$ cat src/rtl/trng_pkg.sv
// Shared types and constants for the ring-oscillator TRNG sequencer.
package trng_pkg;

    // Depth of the capture/sync pipeline inside the TRNG core; warm-up must cover it.
    localparam int TRNG_PIPE_STAGES = 5;

    typedef enum logic [2:0] {
        IDLE    = 3'd0,
        WARMUP  = 3'd1,
        COLLECT = 3'd2,
        FULL    = 3'd3,
        ERROR   = 3'd4
    } trng_state_e;

endpackage

$ cat src/rtl/trng_health_rep.sv
// Repetition-count health test: flags REP_LIMIT consecutive identical samples.
module trng_health_rep #(
    parameter int REP_LIMIT = 16
) (
    input  logic clk,
    input  logic reset_n,
    input  logic sample_valid,
    input  logic sample,
    input  logic clear,
    output logic fail
);

    localparam int REP_W = $clog2(REP_LIMIT + 1);
    localparam logic [REP_W-1:0] REP_MAX  = REP_W'(REP_LIMIT);
    localparam logic [REP_W-1:0] REP_TRIP = REP_W'(REP_LIMIT - 1);

    logic [REP_W-1:0] rep_q, rep_d;
    logic             last_q, last_d;
    logic             repeat_bit;

    // rep == 0 means no sample seen since the last clear, so last_q is not meaningful.
    assign repeat_bit = (rep_q != '0) && (sample == last_q);
    assign fail       = sample_valid && repeat_bit && (rep_q == REP_TRIP);

    always_comb begin
        rep_d  = rep_q;
        last_d = last_q;
        if (clear) begin
            rep_d  = '0;
            last_d = 1'b0;
        end else if (sample_valid) begin
            last_d = sample;
            if (!repeat_bit) begin
                rep_d = REP_W'(1);
            end else if (rep_q != REP_MAX) begin
                rep_d = rep_q + 1'b1;
            end
        end
    end

    always_ff @(posedge clk or negedge reset_n) begin
        if (!reset_n) begin
            rep_q  <= '0;
            last_q <= 1'b0;
        end else begin
            rep_q  <= rep_d;
            last_q <= last_d;
        end
    end

endmodule

$ cat src/rtl/trng_ctrl.sv
// TRNG sequencer: oscillator gating, warm-up, divided sampling, word packing,
// repetition health test and a valid/ready word output.
module trng_ctrl
    import trng_pkg::*;
#(
    parameter int WORD_WIDTH    = 32,
    parameter int WARMUP_CYCLES = 64,
    parameter int SAMPLE_DIV    = 4,
    parameter int REP_LIMIT     = 16
) (
    input  logic                  clk,
    input  logic                  reset_n,
    input  logic                  enable,
    output logic                  trng_en,
    input  logic                  trng_out,
    output logic [WORD_WIDTH-1:0] rdata,
    output logic                  rvalid,
    input  logic                  rready,
    output logic                  error,
    output logic [2:0]            state_dbg
);

    localparam int WCNT_W = (WARMUP_CYCLES > 1) ? $clog2(WARMUP_CYCLES) : 1;
    localparam int DIV_W  = (SAMPLE_DIV > 1) ? $clog2(SAMPLE_DIV) : 1;
    localparam int BCNT_W = $clog2(WORD_WIDTH + 1);

    localparam logic [WCNT_W-1:0] WARM_LAST = WCNT_W'(WARMUP_CYCLES - 1);
    localparam logic [DIV_W-1:0]  DIV_LAST  = DIV_W'(SAMPLE_DIV - 1);
    localparam logic [BCNT_W-1:0] BIT_LAST  = BCNT_W'(WORD_WIDTH - 1);

    if (WARMUP_CYCLES < TRNG_PIPE_STAGES) begin : g_bad_warmup
        $error("trng_ctrl: WARMUP_CYCLES must be >= %0d", TRNG_PIPE_STAGES);
    end
    if (SAMPLE_DIV < 1) begin : g_bad_div
        $error("trng_ctrl: SAMPLE_DIV must be >= 1");
    end
    if (REP_LIMIT < 2) begin : g_bad_rep
        $error("trng_ctrl: REP_LIMIT must be >= 2");
    end

    trng_state_e           state_q, state_d;
    logic [WCNT_W-1:0]     wcnt_q, wcnt_d;
    logic [DIV_W-1:0]      div_q, div_d;
    logic [BCNT_W-1:0]     bcnt_q, bcnt_d;
    logic [WORD_WIDTH-1:0] shift_q, shift_d;
    logic [WORD_WIDTH-1:0] rdata_q, rdata_d;
    logic                  rvalid_q, rvalid_d;
    logic                  error_q, error_d;
    logic                  trng_en_q, trng_en_d;

    logic sample_take;
    logic rep_clear;
    logic rep_fail;
    logic handshake;

    // Handshake: a word moves when rvalid & rready are both high at a clk edge;
    // rdata is held stable while rvalid & !rready, and rvalid drops the cycle after
    // a transfer unless a fresh word is loaded at that same edge.
    assign handshake   = rvalid_q && rready;
    assign sample_take = enable && (state_q == COLLECT) && (div_q == DIV_LAST);
    // Rep history is dropped in every state that leads into WARMUP.
    assign rep_clear   = !enable || (state_q == IDLE) || (state_q == FULL);

    trng_health_rep #(
        .REP_LIMIT (REP_LIMIT)
    ) u_health_rep (
        .clk          (clk),
        .reset_n      (reset_n),
        .sample_valid (sample_take),
        .sample       (trng_out),
        .clear        (rep_clear),
        .fail         (rep_fail)
    );

    always_comb begin
        state_d  = state_q;
        wcnt_d   = wcnt_q;
        div_d    = div_q;
        bcnt_d   = bcnt_q;
        shift_d  = shift_q;
        rdata_d  = rdata_q;
        rvalid_d = rvalid_q;
        error_d  = error_q;

        if (handshake) begin
            rvalid_d = 1'b0;
        end

        if (!enable) begin
            state_d  = IDLE;
            wcnt_d   = '0;
            div_d    = '0;
            bcnt_d   = '0;
            shift_d  = '0;
            rvalid_d = 1'b0;
            error_d  = 1'b0;
        end else begin
            case (state_q)
                IDLE: begin
                    state_d = WARMUP;
                    wcnt_d  = '0;
                end
                WARMUP: begin
                    if (wcnt_q == WARM_LAST) begin
                        state_d = COLLECT;
                        div_d   = '0;
                        bcnt_d  = '0;
                    end else begin
                        wcnt_d = wcnt_q + 1'b1;
                    end
                end
                COLLECT: begin
                    div_d = (div_q == DIV_LAST) ? '0 : div_q + 1'b1;
                    if (sample_take) begin
                        shift_d = {shift_q[WORD_WIDTH-2:0], trng_out};
                        bcnt_d  = bcnt_q + 1'b1;
                        if (rep_fail) begin
                            state_d  = ERROR;
                            error_d  = 1'b1;
                            rvalid_d = 1'b0;
                        end else if (bcnt_q == BIT_LAST) begin
                            if (!rvalid_q || handshake) begin
                                rdata_d  = shift_d;
                                rvalid_d = 1'b1;
                                bcnt_d   = '0;
                            end else begin
                                state_d = FULL;
                            end
                        end
                    end
                end
                FULL: begin
                    if (handshake) begin
                        rdata_d  = shift_q;
                        rvalid_d = 1'b1;
                        bcnt_d   = '0;
                        wcnt_d   = '0;
                        state_d  = WARMUP;
                    end
                end
                ERROR: begin
                    error_d  = 1'b1;
                    rvalid_d = 1'b0;
                end
                default: begin
                    state_d = IDLE;
                end
            endcase
        end

        trng_en_d = (state_d == WARMUP) || (state_d == COLLECT);
    end

    always_ff @(posedge clk or negedge reset_n) begin
        if (!reset_n) begin
            state_q   <= IDLE;
            wcnt_q    <= '0;
            div_q     <= '0;
            bcnt_q    <= '0;
            shift_q   <= '0;
            rdata_q   <= '0;
            rvalid_q  <= 1'b0;
            error_q   <= 1'b0;
            trng_en_q <= 1'b0;
        end else begin
            state_q   <= state_d;
            wcnt_q    <= wcnt_d;
            div_q     <= div_d;
            bcnt_q    <= bcnt_d;
            shift_q   <= shift_d;
            rdata_q   <= rdata_d;
            rvalid_q  <= rvalid_d;
            error_q   <= error_d;
            trng_en_q <= trng_en_d;
        end
    end

    assign trng_en   = trng_en_q;
    assign rdata     = rdata_q;
    assign rvalid    = rvalid_q;
    assign error     = error_q;
    assign state_dbg = state_q;

endmodule

$ cat config.mk
export PLATFORM = ihp-sg13g2
export DESIGN_NAME = trng_ctrl
export DESIGN_NICKNAME = d
export VERILOG_FILES = /design/src/rtl/trng_pkg.sv /design/src/rtl/trng_health_rep.sv /design/src/rtl/trng_ctrl.sv
export SDC_FILE = /design/constraint.sdc
export NUM_CORES = 1
export LEC_CHECK = 0
export BUFFER_PORTS_ARGS = -buffer_cell sg13g2_buf_2
export CAP_MARGIN = 30
export CORE_ASPECT_RATIO = 1.4
export CORE_UTILIZATION = 63
export CTS_BUF_LIST = sg13g2_buf_16
export CTS_CLUSTER_DIAMETER = 50
export DETAILED_ROUTE_END_ITERATION = 16
export GPL_ROUTABILITY_DRIVEN = 0
export PLACE_DENSITY = 0.91
export SLEW_MARGIN = 20
export SYNTH_ARGS = -nofsm -noshare
export SYNTH_HDL_FRONTEND = slang
export SYNTH_HIERARCHICAL = 1
export SYNTH_SLANG_ARGS = --single-unit
$ cat constraint.sdc
create_clock -name clk -period 4.86 [get_ports clk]
set_input_delay 0.243 -clock clk [delete_from_list [all_inputs] [get_ports clk]]
set_output_delay 0.243 -clock clk [all_outputs]
set_load 0.01 [all_outputs]
==> run summary <==
The post-detailed-route DRC marker count is 0. In this run the power density over the cells is 194 nW/µm². Clock tree synthesis found a total of 90 sinks. After floorplanning, the core was divided into 34 placement rows. Via count of the first global-routing pass: 3,268. 43 I/O pins were placed. After synthesis, the netlist uses 29 different library cells. Cells with a size suffix above 1 make up 12.8% of the layout.

The routed design could run at a clock period as short as 2090 ps. The largest single stage delay on the critical path is 280 ps. The pin slew with the least headroom to its limit is 432 ps.

TritonCTS built the clock tree. Relative area change from synthesis to final layout: 16.6%. By area the synthesized netlist is led by sg13g2_dfrbpq_1 56%, sg13g2_mux2_1 15%, sg13g2_nand2_1 7.6%, sg13g2_o21ai_1 5.4%, sg13g2_a21oi_1 2.8%.

0 antenna diodes ended up in the layout. The wire length of the first global-routing pass is 22.4 mm. Traced cell by cell, the critical path runs through nand2_1 -> nor3_2 -> inv_4 -> nor4_2 -> nor4_1 -> a22oi_1 -> nor3_2 -> buf_1 -> buf_1 -> mux2_1. The reported leakage power came out at 254 nW. Once layout is complete, the utilization of the core stands at 76.0%. The slack of the worst reg-to-reg path was 2770 ps. The maximum buffer depth of the clock tree was 2. Across the VDD grid, the largest voltage drop is 3.85 mV.

The tools report the total vias in the final route as 3,412. The largest area contributor in the synthesized netlist was sg13g2_dfrbpq_1. Static timing analysis puts the maximum clock frequency at 479 MHz. The highest fanout seen on the critical path is 8. The area of the placeable core is 12,100 µm². The sequential cell area fraction in the yosys report came out at 56.0%. The run finished, with violations left. The detailed router used layers up to and including Metal5. The finished cells cover 9190 µm². Number of warning messages in the yosys log: 4. The critical path class was flip-flop to flip-flop.

The top cell types in the final layout, fill and taps aside, are 90 x sg13g2_dfrbpq_1, 82 x sg13g2_nand2_1, 64 x sg13g2_mux2_1, 47 x sg13g2_o21ai_1, 42 x sg13g2_buf_2. For the total nets after synthesis, the log shows 428. For this design, the slowest cell found on the critical path is sg13g2_nor3_2.

For this run the aggregate overflow at the end of global routing stands at 0. Dividing the final minimum period by the clock period gives 42.9%. The tools report the count of mapped cells out of synthesis as 423. The logs give 21,700 µm² for the die area and 13.8 mm for the total routed wirelength. The area of the mapped netlist is 7880 µm², and the arrival time at the worst endpoint is 2180 ps. In this run the clock root is driven by a sg13g2_buf_16.

STA classifies the critical path startpoint as a flip-flop. The floorplan step set the die width to 130 µm. For the initial antenna violation count, the log shows 0. The first detailed-routing pass ran for 5 iterations.

After clock tree synthesis, the flow added hold-fix buffers numbering 0. Metal2 layer wirelength in the final routing: 7.94 mm. In this run the number of H-tree levels came out at 4. The run gives 0 as the number of gates resized after CTS. The final layout net count came out at 509. The number of storage elements in the synthesis netlist works out to 90. Setup violations remaining at the end of the flow were counted as 0.

Together, buffers and inverters on the worst path number 3. After detailed placement, the design holds a cell count of 485. Setup repair after global routing left no endpoint under its margin. Measured along the y axis, the die boundary spans 167 µm. The max-fanout violation count came out at 1.

The mean area per synthesized cell was 18.6 µm²; the largest net degree at the start of global routing was 17. Input and output buffers added on the ports amount to 42. The clock insertion delay at the later pin of the skew report is 220 ps, and the total chip power is 1.78 mW.

The detail-routed via count per cell came out at 6.72. Once the floorplan was initialized, standard cells occupied 65.2% of the core. TritonCTS created 17 clock buffers.

Among cell families on the critical path, the largest total delay comes from simple AND/OR/NAND/NOR gates. The path class of the lowest-slack min-delay path is input pin to flip-flop. The detail route stage leaves a number of antenna-violating nets equal to 0. Once placement finished, the instance area stood at 8390 µm². Average wire length per cell after detail routing: 27.1 µm. Once layout is complete, the cells apart from fillers number 508.

Leaving out fill and tap cells, the most frequent cell in the layout is sg13g2_dfrbpq_1. The tool flagged a number of max-cap violations equal to 0. The share of Yosys cell area claimed by the top area cell type is 56.0%. For this run, the total global-route usage over all layers was measured as 9.18%. In this run, the number of DRC markers left after iteration 0 of detailed routing was 346. The run gives 8.95 ps as the clock skew. Wire segments on Metal4 add up to 644 µm in the final route. The count of endpoints failing hold in the final timing report is 0, and the total Metal3 wirelength after detailed routing is 5.16 mm.

In this run the post-CTS setup repair buffer count came out at 0. Clock-pin slew was measured on the worst setup and hold paths at 20 ps. Adding up every negative setup slack in the final design gives 0 ps. The worst pin sits at a relative slew slack of 82.8%. The checks that failed: max-fanout violations. The worst setup path is captured at a flip-flop.

The HPWL after detailed placement is 9.49 mm. The inserted tap cell count was 0. The number of pins with negative max-slew slack in the final report is 0, and the data required time of the critical path is 4950 ps.
## flip-flops by register name, indices dropped and copies added, names as in the netlist
register             flops
u_health_rep/rep_q       5
div_q                    2
u_health_rep/last_q      1
wcnt_q                   6
trng_en                  1
error                    1
bcnt_q                   6
rvalid                   1
shift_q                 32
state_dbg                3
rdata                   32
## synth_stat cells
cell type,number
sg13g2_a21oi_1,24
sg13g2_a221oi_1,2
sg13g2_a22oi_1,6
sg13g2_and2_1,5
sg13g2_and3_1,1
sg13g2_and4_1,1
sg13g2_buf_1,9
sg13g2_buf_2,11
sg13g2_dfrbpq_1,90
sg13g2_inv_1,18
sg13g2_inv_4,1
sg13g2_mux2_1,64
sg13g2_mux2_2,1
sg13g2_nand2_1,82
sg13g2_nand2b_1,5
sg13g2_nand2b_2,1
sg13g2_nand3_1,3
sg13g2_nand3b_1,1
sg13g2_nand4_1,8
sg13g2_nor2_1,12
sg13g2_nor2b_1,9
sg13g2_nor3_1,9
sg13g2_nor3_2,2
sg13g2_nor4_1,3
sg13g2_nor4_2,1
sg13g2_o21ai_1,47
sg13g2_or2_1,3
sg13g2_xnor2_1,3
sg13g2_xor2_1,1
## power by group
group	total (mW)	switching (mW)	internal (mW)
Sequential	1.02	0.00615	1.01
Clock	0.730	0.222	0.508
Combinational	0.0315	0.0223	0.00914
Total	1.78	0.250	1.53
## per-layer routing
layer / global-route usage (%) / vias up
Metal4: 0.167 / 6
Metal2: 25.8 / 1566
Metal1: - / 1706
Metal3: 12.0 / 134
Metal5: 0 / -
## worst paths after layout
| check | from | to | depth (start not counted) |
|---|---|---|---|
| min reg2reg | shift_q[29] | shift_q[30] | 2 |
| max reg2reg | div_q[0] | rdata[4] | 10 |
| min in group asynchronous | reset_n | state_dbg[1] | 2 |
| max in group asynchronous | reset_n | rdata[26] | 5 |
| max | div_q[0] | rdata[4] | 10 |
| min | trng_out | shift_q[0] | 3 |
## tightest hold or removal path, stage by stage
cell            delay (ps)
sg13g2_buf_2            90
sg13g2_nand2_1          40
sg13g2_o21ai_1          40
## cell type report
type | instances | area (µm²)
Multi-Input combinational cell | 294 | 3200
Fill cell | 453 | 2900
Inverter | 19 | 109
Sequential cell | 90 | 4410
Timing Repair Buffer | 82 | 671
Clock buffer | 17 | 771
Clock inverter | 6 | 32.7
## stage by stage
step	hold slack (ps)	setup slack (ps)
global placement	288	2890
global route	229	2650
finish	240	2770
CTS	220	2830
detailed placement	300	2790
floorplan	277	2990
## cells by family (layout without fill, tap and decap cells)
group           Yosys count  after routing  share of synthesized area, %
simple gates            146            146                          15.5
flops                    90             90                          56.0
compound gates           79             79                          9.37
mux                      65             65                          15.0
buf+inv                  39            124                          3.48
xor+xnor                  4              4                         0.737
Power figures use the tool's default switching activity.
